$ cat src/rtl/duty_cycle_generator.sv
// -----------------------------------------------------------------------------
// duty_cycle_generator
//
// Generates a periodic signal with a programmable duty cycle. The window is
// fixed at 2^WIDTH clock cycles. A programmed duty of N produces exactly N
// contiguous high cycles per window, so a downstream duty-cycle counter that
// integrates pwm_out over one window reads back N.
//
// New duty values are double-buffered. While the generator is running, a load
// is parked in a pending register. That register moves into the active register
// only on the last cycle of a window. As a result, no window ever mixes two duty
// values.
//
// Ports
//   clk        in   system clock, all logic on the rising edge
//   rst_n      in   asynchronous active-low reset
//   enable     in   level; high starts / continues generation
//   duty_in    in   WIDTH  requested high cycles per window (0 .. 2^WIDTH-1)
//   duty_load  in   one-cycle strobe that captures duty_in
//   duty_ack   out  one-cycle pulse: a loaded duty value has become active
//   pwm_out    out  generated signal (registered, one cycle behind count)
//   carry      out  one-cycle pulse on the last cycle of every window
//   count      out  WIDTH  current position inside the window
//   busy       out  high whenever the state machine is not IDLE
// -----------------------------------------------------------------------------
module duty_cycle_generator #(
  parameter int WIDTH = 8
) (
  input  logic             clk,
  input  logic             rst_n,
  input  logic             enable,
  input  logic [WIDTH-1:0] duty_in,
  input  logic             duty_load,
  output logic             duty_ack,
  output logic             pwm_out,
  output logic             carry,
  output logic [WIDTH-1:0] count,
  output logic             busy
);

  localparam logic [WIDTH-1:0] MAX_COUNT = '1;

  // IDLE : counter parked at 0, output low.
  // RUN  : generating, enable high.
  // STOP : enable has dropped. The current window is finished before
  //        returning to IDLE, so the measurement side always sees whole
  //        windows.
  typedef enum logic [1:0] {
    ST_IDLE = 2'd0,
    ST_RUN  = 2'd1,
    ST_STOP = 2'd2
  } state_t;

  // ---------------------------------------------------------------------------
  // Registers
  // ---------------------------------------------------------------------------
  state_t           r_state;
  logic [WIDTH-1:0] r_count;
  logic [WIDTH-1:0] r_duty_active;
  logic [WIDTH-1:0] r_duty_pending;
  logic             r_pending_valid;
  logic             r_pwm;
  logic             r_ack;

  // ---------------------------------------------------------------------------
  // Combinational next-state values
  // ---------------------------------------------------------------------------
  state_t           w_state_next;
  logic [WIDTH-1:0] w_count_next;
  logic [WIDTH-1:0] w_duty_active_next;
  logic [WIDTH-1:0] w_duty_pending_next;
  logic             w_pending_valid_next;
  logic             w_ack_next;
  logic             w_running;
  logic             w_at_max;

  assign w_running = (r_state == ST_RUN) || (r_state == ST_STOP);
  assign w_at_max  = (r_count == MAX_COUNT);

  // ---------------------------------------------------------------------------
  // State transitions
  // ---------------------------------------------------------------------------
  always_comb begin
    // NOTE: every signal driven here gets a default before the case; a path
    // that leaves one unassigned would infer a latch.
    w_state_next = r_state;
    case (r_state)
      ST_IDLE: begin
        if (enable) begin
          w_state_next = ST_RUN;
        end
      end
      ST_RUN: begin
        // Dropping enable exactly on the last cycle finishes the window
        // right there, so STOP is skipped.
        if (!enable) begin
          w_state_next = w_at_max ? ST_IDLE : ST_STOP;
        end
      end
      ST_STOP: begin
        // Re-enabling resumes RUN without restarting the window.
        if (enable) begin
          w_state_next = ST_RUN;
        end else if (w_at_max) begin
          w_state_next = ST_IDLE;
        end
      end
      default: begin
        w_state_next = ST_IDLE;
      end
    endcase
  end

  // Free-running window counter while active. It wraps MAX -> 0 naturally,
  // which also gives count = 0 on entry to IDLE. In IDLE it holds at 0.
  assign w_count_next = w_running ? (r_count + WIDTH'(1)) : '0;

  // ---------------------------------------------------------------------------
  // Duty double-buffer
  //
  // Priority on the boundary cycle: a coincident load wins over an older
  // pending value and also clears it, so only one ack is produced.
  // ---------------------------------------------------------------------------
  always_comb begin
    w_duty_active_next   = r_duty_active;
    w_duty_pending_next  = r_duty_pending;
    w_pending_valid_next = r_pending_valid;
    w_ack_next           = 1'b0;

    if (!w_running) begin
      // Not generating: nothing can be disturbed, apply immediately.
      if (duty_load) begin
        w_duty_active_next = duty_in;
        w_ack_next         = 1'b1;
      end
    end else if (w_at_max) begin
      // Last cycle of the window: whatever is applied here governs the
      // window that starts at count = 0, including a window that ends
      // into IDLE.
      if (duty_load) begin
        w_duty_active_next   = duty_in;
        w_pending_valid_next = 1'b0;
        w_ack_next           = 1'b1;
      end else if (r_pending_valid) begin
        w_duty_active_next   = r_duty_pending;
        w_pending_valid_next = 1'b0;
        w_ack_next           = 1'b1;
      end
    end else if (duty_load) begin
      // Mid-window: park the value. A later load overwrites it.
      w_duty_pending_next  = duty_in;
      w_pending_valid_next = 1'b1;
    end
  end

  // ---------------------------------------------------------------------------
  // Sequential state
  // ---------------------------------------------------------------------------
  // NOTE: all state updates below use non-blocking assignments, so every
  // register samples the pre-edge values of its neighbours, whatever the
  // statement order.
  always_ff @(posedge clk or negedge rst_n) begin
    if (!rst_n) begin
      r_state         <= ST_IDLE;
      r_count         <= '0;
      r_duty_active   <= '0;
      r_duty_pending  <= '0;
      r_pending_valid <= 1'b0;
      r_pwm           <= 1'b0;
      r_ack           <= 1'b0;
    end else begin
      r_state         <= w_state_next;
      r_count         <= w_count_next;
      r_duty_active   <= w_duty_active_next;
      r_duty_pending  <= w_duty_pending_next;
      r_pending_valid <= w_pending_valid_next;
      r_ack           <= w_ack_next;
      // Compared against the current count, so pwm_out trails count by one
      // cycle. Duty N gives high for count 0 .. N-1 and therefore N cycles.
      r_pwm           <= w_running && (r_count < r_duty_active);
    end
  end

  // ---------------------------------------------------------------------------
  // Outputs
  // ---------------------------------------------------------------------------
  assign pwm_out  = r_pwm;
  assign duty_ack = r_ack;
  assign count    = r_count;
  assign busy     = (r_state != ST_IDLE);
  assign carry    = w_running && w_at_max;

endmodule

$ cat config.mk
export PLATFORM = ihp-sg13g2
export DESIGN_NAME = duty_cycle_generator
export DESIGN_NICKNAME = d
export VERILOG_FILES = /design/src/rtl/duty_cycle_generator.sv
export SDC_FILE = /design/constraint.sdc
export NUM_CORES = 1
export LEC_CHECK = 0
export ABC_AREA = 1
export BUFFER_PORTS_ARGS = -buffer_cell sg13g2_buf_2
export CORE_MARGIN = 30
export CORE_UTILIZATION = 60
export CTS_CLUSTER_DIAMETER = 50
export DETAILED_ROUTE_END_ITERATION = 8
export PLACE_DENSITY_LB_ADDON = 0.12
export REMOVE_ABC_BUFFERS = 1
export SYNTH_ARGS = -nofsm -noshare
export SYNTH_HDL_FRONTEND = slang
export SYNTH_SLANG_ARGS = --single-unit
$ cat constraint.sdc
create_clock -name clk -period 2.9 [get_ports clk]
set_clock_uncertainty 0.15 [all_clocks]
set_input_delay 0.58 -clock clk [delete_from_list [all_inputs] [get_ports clk]]
set_output_delay 0.58 -clock clk [all_outputs]
set_load 0.02 [all_outputs]
==> results of run 1 <==
==> worst paths after layout <==
kind	startpoint	to	slack, ns
max	count[0]	carry	0.84
min	r_duty_pending[5]	r_duty_pending[5]	0.14
max reg2reg	count[0]	r_duty_active[4]	1.35
min reg2reg	r_duty_pending[5]	r_duty_pending[5]	0.14
max in group asynchronous	rst_n	r_duty_pending[2]	1.72
min in group asynchronous	rst_n	r_duty_pending[6]	0.39
==> cells in the final DEF, fill, tap and decap left out <==
cell type,synthesis,routed
a21oi_1,13,13
nor2_1,20,20
a22oi_1,3,3
nor2b_1,2,2
nor3_2,1,1
nand2_1,30,30
buf_2,0,32
nand2b_1,1,1
nand3_1,10,10
buf_1,1,12
inv_1,24,27
o21ai_1,13,13
or2_2,1,1
xnor2_1,1,1
nand4_1,1,1
dfrbpq_1,29,29
nand2_2,7,7
nor3_1,4,4
and2_1,2,2
==> cells by family after synthesis <==
kind of cell	count (synthesis)
xor+xnor	1
flops	29
simple gates	79
buf+inv	28
compound gates	29
==> metrics by stage <==
stage          std cells  setup WS [ns]  hold WS, ns  util, %
2_1_floorplan        162           1.19        0.116        -
3_3_place_gp         197           1.15        0.128     66.8
3_5_place_dp         197           1.08        0.132     66.8
4_1_cts              209          0.828        0.147     69.1
5_1_grt              209          0.657        0.162     69.1
6_report             209          0.838        0.144     69.1
==> sequential cells by signal (all words and copies together) (netlist names) <==
| signal | cells |
|---|---|
| r_state | 2 |
| r_duty_active | 8 |
| count | 8 |
| r_pending_valid | 1 |
| r_duty_pending | 8 |
| duty_ack | 1 |
| pwm_out | 1 |
==> tightest hold or removal path: stages, from the launching register on <==
cell and delay (ns):
dfrbpq_1 0.19, nand2_1 0.04, o21ai_1 0.04
==> power breakdown <==
| group | switching [W] | internal [W] |
|---|---|---|
| Clock | 0.0000857 | 0.0000636 |
| Sequential | 0.0000259 | 0.000617 |
| Combinational | 0.0000748 | 0.0000514 |
| Total | 0.000186 | 0.000732 |
==> layout make-up <==
cell class / instances / area (um2) / area share [%]
multi-input combinational: 109 / 933 / 32.4
clock buffer: 9 / 81.6 / 2.84
inverter: 24 / 131 / 4.54
sequential: 29 / 1420 / 49.4
timing repair buffer: 35 / 296 / 10.3
clock inverter: 3 / 16.3 / 0.567
==> per-layer routing <==
layer,vias to the layer above,GRT usage [%],part of all wire [%]
Metal1,631,-,-
Metal2,497,8.54,48
Metal3,10,6.89,50
Metal4,0,0.206,1.8
Metal5,-,0,0
==> impl_metrics.toml, run 1 <==
[timing]
fmax_ghz = 0.485
hold_violations = 0
drv_fanout = 0
setup_tns_ns = 0
worst_pin_slew_ns = 0.255
timing.final.crit_share_pct = 71.1
relSlewSlack_pct = 89.8
grt_setup_unrepaired = "false"
drv_slew = 0
setup_violations = 0
fin_crit_ns = 2.06

[placement]
io_buffers = 23
place_area_um2 = 2780
post-dp-hpwl_um = 3300
gp_routability_congestion = 0.505

[hold_path]
whs_path_depth = 2
holdCritPathClass = "reg -> reg"

[critical_path]
worstSetupEndpointType = "output pin"
slowest_stage = "nand4_1"
path_max_fanout = 6
crit_buf_inv = 1
crit_chain = "nand3_1 > nor3_2 > nand4_1 > nor2_1 > buf_2"
rr_worst_depth = 8
path_depth = 5
critPathKind = "reg -> out"
slowest_delay_ns = 0.26
arrival_ns = 1.33
critPathTopFamily = "simple AND/OR/NAND/NOR gates"
required_ns = 2.17
critPathLaunchType = "flip-flop"

[pwr]
power_density_nw_per_um2 = 319
ir_drop_mv = 2.51
p_leak_nw = 89.0
total_power_w = 0.000919

[grt]
overflow = 0
grtUsageTotal_pct = 3.86
grt_max_degree = 9
antenna_found_initial = 0
grt_first_pass_wirelength_um = 6680
grt_pass1_vias = 1210

[die]
die_h_um = 125
row_count = 17
core_um2 = 4160
die-area_um2 = 15700
initial_core_util_pct = 61.3
tapCellCount = 0
ios = 24
die_w_um = 125

[yosys]
synth.avg_cell_area_um2 = 15.4
ys_seq_area_share_pct = 55.7
synth_comb_area_leader = "simple AND/OR/NAND/NOR gates"
yosysTopAreaCellShare_pct = 55.7
yosys_warnings = 1
synth-compound-area-share_pct = 10.5
synthFlopType = "dfrbpq_1"
synthSimpleGateAreaFrac_pct = 25.4
synth.mux.area_fraction_pct = 0
synth_commonest_cells = "nand2_1, dfrbpq_1, inv_1, nor2_1"
yosysMostFrequentCell = "nand2_1"
synthCells = 166
ys_ff_latch = 29
synth_xor_area_share_pct = 0.569
netlist_area_um2 = 2550
ys_top_cells_by_area = "dfrbpq_1, nand2_1, nor2_1, inv_1, a21oi_1"
synth.distinct_cells = 20
synth_top_area_cell = "dfrbpq_1"

[final_layout]
fill_cells = 226
design_area_um2 = 2880
antenna_cells = 0
syn_to_final_growth_pct = 12.7
nets = 220
layout-drive-gt1-share_pct = 19.6

[clocking]
cts_tree = "built"
cts_buffers = 9
cts_setup_buffers = 0
path_clk_slew_ns = 0.05
cts.repair.resized = 0
root_buffer = "buf_2"
clk_latency_ns = 0.22
ctsHtreeMaxLevel = 3
numClockSinks = 29
cts_buffer_depth = 2
ctsHoldBuffers = 0

[detailed_routing]
wirelength_um = 4160
drt_iter0_markers = 61
drc = 0
drt-metal2-wl_um = 2010
avgRoutedWirePerCell_um = 19.9
route.vias.total = 1138
vias_per_cell = 5.44
ant_nets = 0
metal3_length_um = 2080
firstDrtPassIters = 4
routed-wl-metal4_um = 74

[run]
max-cap-violations = 0

[status]
status = "complete, no violations"
(Power assumes the default switching activity.)
==> run 2, diff against run 1 <==
--- a/config.mk
+++ b/config.mk
@@ -8,7 +8,7 @@
 export ABC_AREA = 1
 export BUFFER_PORTS_ARGS = -buffer_cell sg13g2_buf_2
 export CORE_MARGIN = 30
-export CORE_UTILIZATION = 60
+export CORE_UTILIZATION = 50
 export CTS_CLUSTER_DIAMETER = 50
 export DETAILED_ROUTE_END_ITERATION = 8
 export PLACE_DENSITY_LB_ADDON = 0.12
==> constraint.sdc (replaced) <==
create_clock -name clk -period 1.7 [get_ports clk]
set_clock_uncertainty 0.15 [all_clocks]
set_input_delay 0.34 -clock clk [delete_from_list [all_inputs] [get_ports clk]]
set_output_delay 0.34 -clock clk [all_outputs]
set_load 0.02 [all_outputs]
==> run 2 against run 1 <==
  * First-iteration DRC count shrank 18%
  * Register-to-register slack got worse by 1.1 ns
  * Sequential power increased by 71%
  * Non-clock buffer count is 8 higher
  * Wire length grew 3.5%
  * Sequential share of layout area is 1.7 points lower
  * Hold slack worse by 0.044 ns
  * Power grew 83%
==> impl_metrics.toml, run 2 (synthesis results as in run 1) <==
[die]
die_h_um = 131
die_w_um = 131
core_um2 = 4830
ios = 24
initial_core_util_pct = 52.8
die-area_um2 = 17300
tapCellCount = 0
row_count = 18

[final_layout]
final_cell_mix = "nand2_1, inv_1, dfrbpq_1"
antenna_cells = 0
design_area_um2 = 2990
stdcell_count = 217
fill_cells = 257
layout-drive-gt1-share_pct = 20.3
nets = 228
layout_commonest_cell = "nand2_1"
syn_to_final_growth_pct = 17.1

[timing]
timing.hold.ws_ns = 0.0999
relSlewSlack_pct = 91.0
drv_fanout = 0
hold_violations = 0
setup_slack_ns = 0.0959
fmax_ghz = 0.623
fin_crit_ns = 1.60
worst_pin_slew_ns = 0.225
drv_slew = 0
timing.final.crit_share_pct = 94.4
setup_violations = 0

[pwr]
pwr-share-seq_pct = 65.5
power_density_nw_per_um2 = 561
sw_frac_of_total_pct = 19.6
ir_drop_mv = 2.86
clkPwrFrac_pct = 21.2
comb_power_share_pct = 13.3
p_leak_nw = 130
p_sw_w = 0.000330
total_power_w = 0.00168
internal_power_w = 0.00135

[critical_path]
critPathKind = "reg -> out"
slowest_delay_ns = 0.21
r2r-start = "count[1]"
worstSetupEndpointType = "output pin"
slowest_stage = "dfrbpq_2"
path_max_fanout = 6
required_ns = 1.21
crit_start = "count[1]"
arrival_ns = 1.11
critPathLaunchType = "flip-flop"
crit_chain = "nand3_1 > nor3_2 > nand4_1 > nor2_1 > buf_2"

[detailed_routing]
wirelength_um = 4300
avgRoutedWirePerCell_um = 19.8
drt_iter0_markers = 50
vias_per_cell = 5.40
ant_nets = 0
route.vias.total = 1172
firstDrtPassIters = 4
drc = 0

[grt]
overflow = 0
grtUsageTotal_pct = 3.64
grt_max_degree = 9
grt_pass1_vias = 1210
antenna_found_initial = 0
grt_first_pass_wirelength_um = 6910

[status]
status = "complete, no violations"

[hold_path]
holdCritPathClass = "in -> reg"
holdCritStartpoint = "enable"

[placement]
pre_cts_ws_ns = 0.207
post-dp-hpwl_um = 3360
io_buffers = 23
gp_routability_congestion = 0.489
place_inst = 197
place_area_um2 = 2780

[clocking]
cts_buffer_depth = 2
path_clk_slew_ns = 0.04
cts_tree = "built"
root_buffer = "buf_4"
clk_latency_ns = 0.21
cts_buffers = 9
ctsHtreeMaxLevel = 3
ctsHoldBuffers = 0
numClockSinks = 29

[run]
max-cap-violations = 0
[run 2: cell count changes in the layout (fill, tap and decap cells not counted)]
cell	before	now
buf_1	12	20
dfrbpq_1	29	26
buf_4	0	9
buf_2	32	23
dfrbpq_2	0	3
[run 2: worst paths after layout]
check,to,slack [ns],depth (start not counted)
worst min register to register,r_duty_active[0],0.14,2
worst max-delay path,carry,0.1,5
worst min-delay path,r_state[1],0.1,2
worst max register to register,r_duty_active[2],0.28,9
max in group asynchronous,r_duty_pending[4],0.89,2
min in group asynchronous,r_duty_pending[7],0.21,1
[run 2: worst max-delay path, delay by kind of cell, from the launching register on]
family	cells	cell delay [ns]
DFF	1	0.21
and+or+nand+nor	4	0.56
buffers and inverters	1	0.13
[run 2: final cells by class]
type                       instances  area [um2]  area share [%]
timing repair buffer              43         354            11.8
clock inverter                     3        16.3           0.546
sequential                        29        1430            47.7
multi-input combinational        109         933            31.2
inverter                          24         131            4.37
clock buffer                       9         131            4.37
[run 2: metal layers]
layer	up-vias	wire length [um]	global-route usage, %
Metal1	652	-	-
Metal2	508	2160	8.09
Metal3	12	2110	6.60
Metal4	0	35	0
Metal5	-	0	0
[run 2: through the flow]
| step | utilization, % | setup TNS [ns] |
|---|---|---|
| CTS | 60.5 | 0 |
| finish | 61.9 | 0 |
| global route | 61.9 | -0.0148 |
| floorplan | - | 0 |
| detailed placement | 57.5 | 0 |
| global placement | 57.5 | 0 |
[run 2: power groups by stage]
stage / combinational (W) / sequential (W) / clock [W]
after floorplan: 0.000131 / 0.00111 / 0
after global placement: 0.000213 / 0.00110 / 0
after detailed placement: 0.000217 / 0.00111 / 0
after CTS: 0.000219 / 0.00110 / 0.000370
after global routing: 0.000258 / 0.00111 / 0.000404
final: 0.000224 / 0.00110 / 0.000356
[run 2: repair_timing]
| item | CTS | global route |
|---|---|---|
| endpoints found under the setup margin | 1 | 1 |
| pin swaps | 1 | 3 |
| resized for setup | 0 | 3 |
| setup buffers | 0 | 8 |
==> run 3, diff against run 2 <==
--- a/config.mk
+++ b/config.mk
@@ -8,7 +8,7 @@
 export ABC_AREA = 1
 export BUFFER_PORTS_ARGS = -buffer_cell sg13g2_buf_2
 export CORE_MARGIN = 30
-export CORE_UTILIZATION = 50
+export CORE_UTILIZATION = 40
 export CTS_CLUSTER_DIAMETER = 50
 export DETAILED_ROUTE_END_ITERATION = 8
 export PLACE_DENSITY_LB_ADDON = 0.12
==> run 3 against run 2 <==
  * Cell count is the same
  * Power grew 0.60%
  * Critical path depth is the same
  * Clock power grew 3%
  * Wire length grew 0.60%
  * Maximum frequency shrank 3.7%
  * Critical path type unchanged
  * Critical endpoint unchanged
  * Largest power group unchanged
==> impl_metrics.toml, run 3 (synthesis results as in run 1) <==
[status]
status = "complete, no violations"

[die]
die_w_um = 140
tapCellCount = 0
row_count = 21
core_um2 = 6290
ios = 24
die-area_um2 = 19600
initial_core_util_pct = 40.6
die_h_um = 140

[grt]
grt_pass1_vias = 1215
antenna_found_initial = 0
grt_first_pass_wirelength_um = 6980
grt_max_degree = 9
overflow = 0
grtUsageTotal_pct = 3.28

[timing]
fin_crit_ns = 1.67
worst_pin_slew_ns = 0.225
grt_setup_unrepaired = "true"
drv_slew = 0
setup_violations = 0
relSlewSlack_pct = 91.0
hold_violations = 0
fmax_ghz = 0.600
timing.final.crit_share_pct = 98.0
drv_fanout = 0

[critical_path]
rr_worst_depth = 9
r2r-start = "count[0]"
crit_start = "count[0]"
arrival_ns = 1.18
slowest_delay_ns = 0.21
worstSetupEndpointType = "output pin"
regToRegSetupSlack_ns = 0.25
path_max_fanout = 5
required_ns = 1.21
critPathTopFamily = "simple AND/OR/NAND/NOR gates"
rr_endpoint = "r_duty_active[4]"
critPathLaunchType = "flip-flop"
slowest_stage = "dfrbpq_2"
crit_chain = "nand3_1 > nor3_2 > nand4_1 > nor2_1 > buf_2"
crit_buf_inv = 1
critPathKind = "reg -> out"

[clocking]
ctsHtreeMaxLevel = 3
root_buffer = "buf_4"
cts_tree = "built"
path_clk_slew_ns = 0.04
numClockSinks = 29
cts_buffers = 9
clk_latency_ns = 0.22
cts_buffer_depth = 2

[final_layout]
fill_cells = 392
regArea_um2 = 1430
final_cell_mix = "nand2_1, inv_1, dfrbpq_1"
final_util_pct = 47.6
multi_input_area_um2 = 933
nets = 228
layout_commonest_cell = "nand2_1"
design_area_um2 = 2990
antenna_cells = 0
syn_to_final_growth_pct = 17.1
layout-drive-gt1-share_pct = 20.3

[detailed_routing]
metal3_length_um = 2050
route.vias.total = 1156
wirelength_um = 4330
drt_iter0_markers = 54
routed-wl-metal4_um = 30
drt-metal2-wl_um = 2240
firstDrtPassIters = 4
drc = 0
ant_nets = 0
avgRoutedWirePerCell_um = 19.9
vias_per_cell = 5.33

[placement]
post-dp-hpwl_um = 3380
io_buffers = 23
gp_routability_congestion = 0.491
place_area_um2 = 2780

[run]
max-cap-violations = 0

[hold_path]
holdCritPathClass = "in -> reg"
holdPathEnd = "r_state[1]"
whs_path_depth = 2
holdCritStartpoint = "enable"

[pwr]
p_leak_nw = 217
power_density_nw_per_um2 = 565
total_power_w = 0.00169
ir_drop_mv = 2.88
[run 3: cell counts in the layout (fill, tap and decap cells not counted)]
Identical to the previous run, type by type.
[run 3: what timing repair did]
item,in CTS,in global routing
gates resized for setup,0,3
hold buffers,0,0
setup buffers,0,8
endpoints found under the hold margin,0,0
endpoints found under the setup margin,0,1
[run 3: worst reg2reg max path: cells and delay by family, from the launching register on]
kind / cells / stage delay (ns)
simple gates: 7 / 0.71
flops: 1 / 0.21
buf+inv: 2 / 0.26
[run 3: power by group]
part           switching, W  internal [W]
clock network      0.000166      0.000198
logic              0.000131     0.0000939
registers         0.0000408       0.00106
[run 3: how the worst max path moves through the flow]
stage | to | depth (start not counted) | slack, ns
2_1_floorplan | carry | 4 | 0.23
3_5_place_dp | r_duty_active[4] | 9 | 0.24
5_1_grt | carry | 5 | -0.06
4_1_cts | carry | 5 | 0.009
3_3_place_gp | carry | 5 | 0.25
6_report | carry | 5 | 0.03
[run 3: area by class of cell]
| type | instances | area share (%) |
|---|---|---|
| Sequential cell | 29 | 47.7 |
| Inverter | 24 | 4.37 |
| Multi-Input combinational cell | 109 | 31.2 |
| Clock buffer | 9 | 4.37 |
| Clock inverter | 3 | 0.546 |
| Timing Repair Buffer | 43 | 11.8 |
[run 3: metrics by stage]
step / setup TNS, ns / cells / setup WS (ns) / hold WS (ns)
6_report: 0 / 217 / 0.0339 / 0.0953
5_1_grt: -0.0635 / 217 / -0.0635 / 0.0817
4_1_cts: 0 / 209 / 0.00907 / 0.0914
3_5_place_dp: 0 / 197 / 0.243 / 0.129
3_3_place_gp: 0 / 197 / 0.254 / 0.130
2_1_floorplan: 0 / 162 / 0.235 / 0.116
[run 3: per-layer routing]
metal | GRT usage (%) | share of wire [%]
Metal5 | 0 | 0
Metal4 | 0 | 0.69
Metal3 | 5.59 | 47
Metal2 | 7.75 | 52
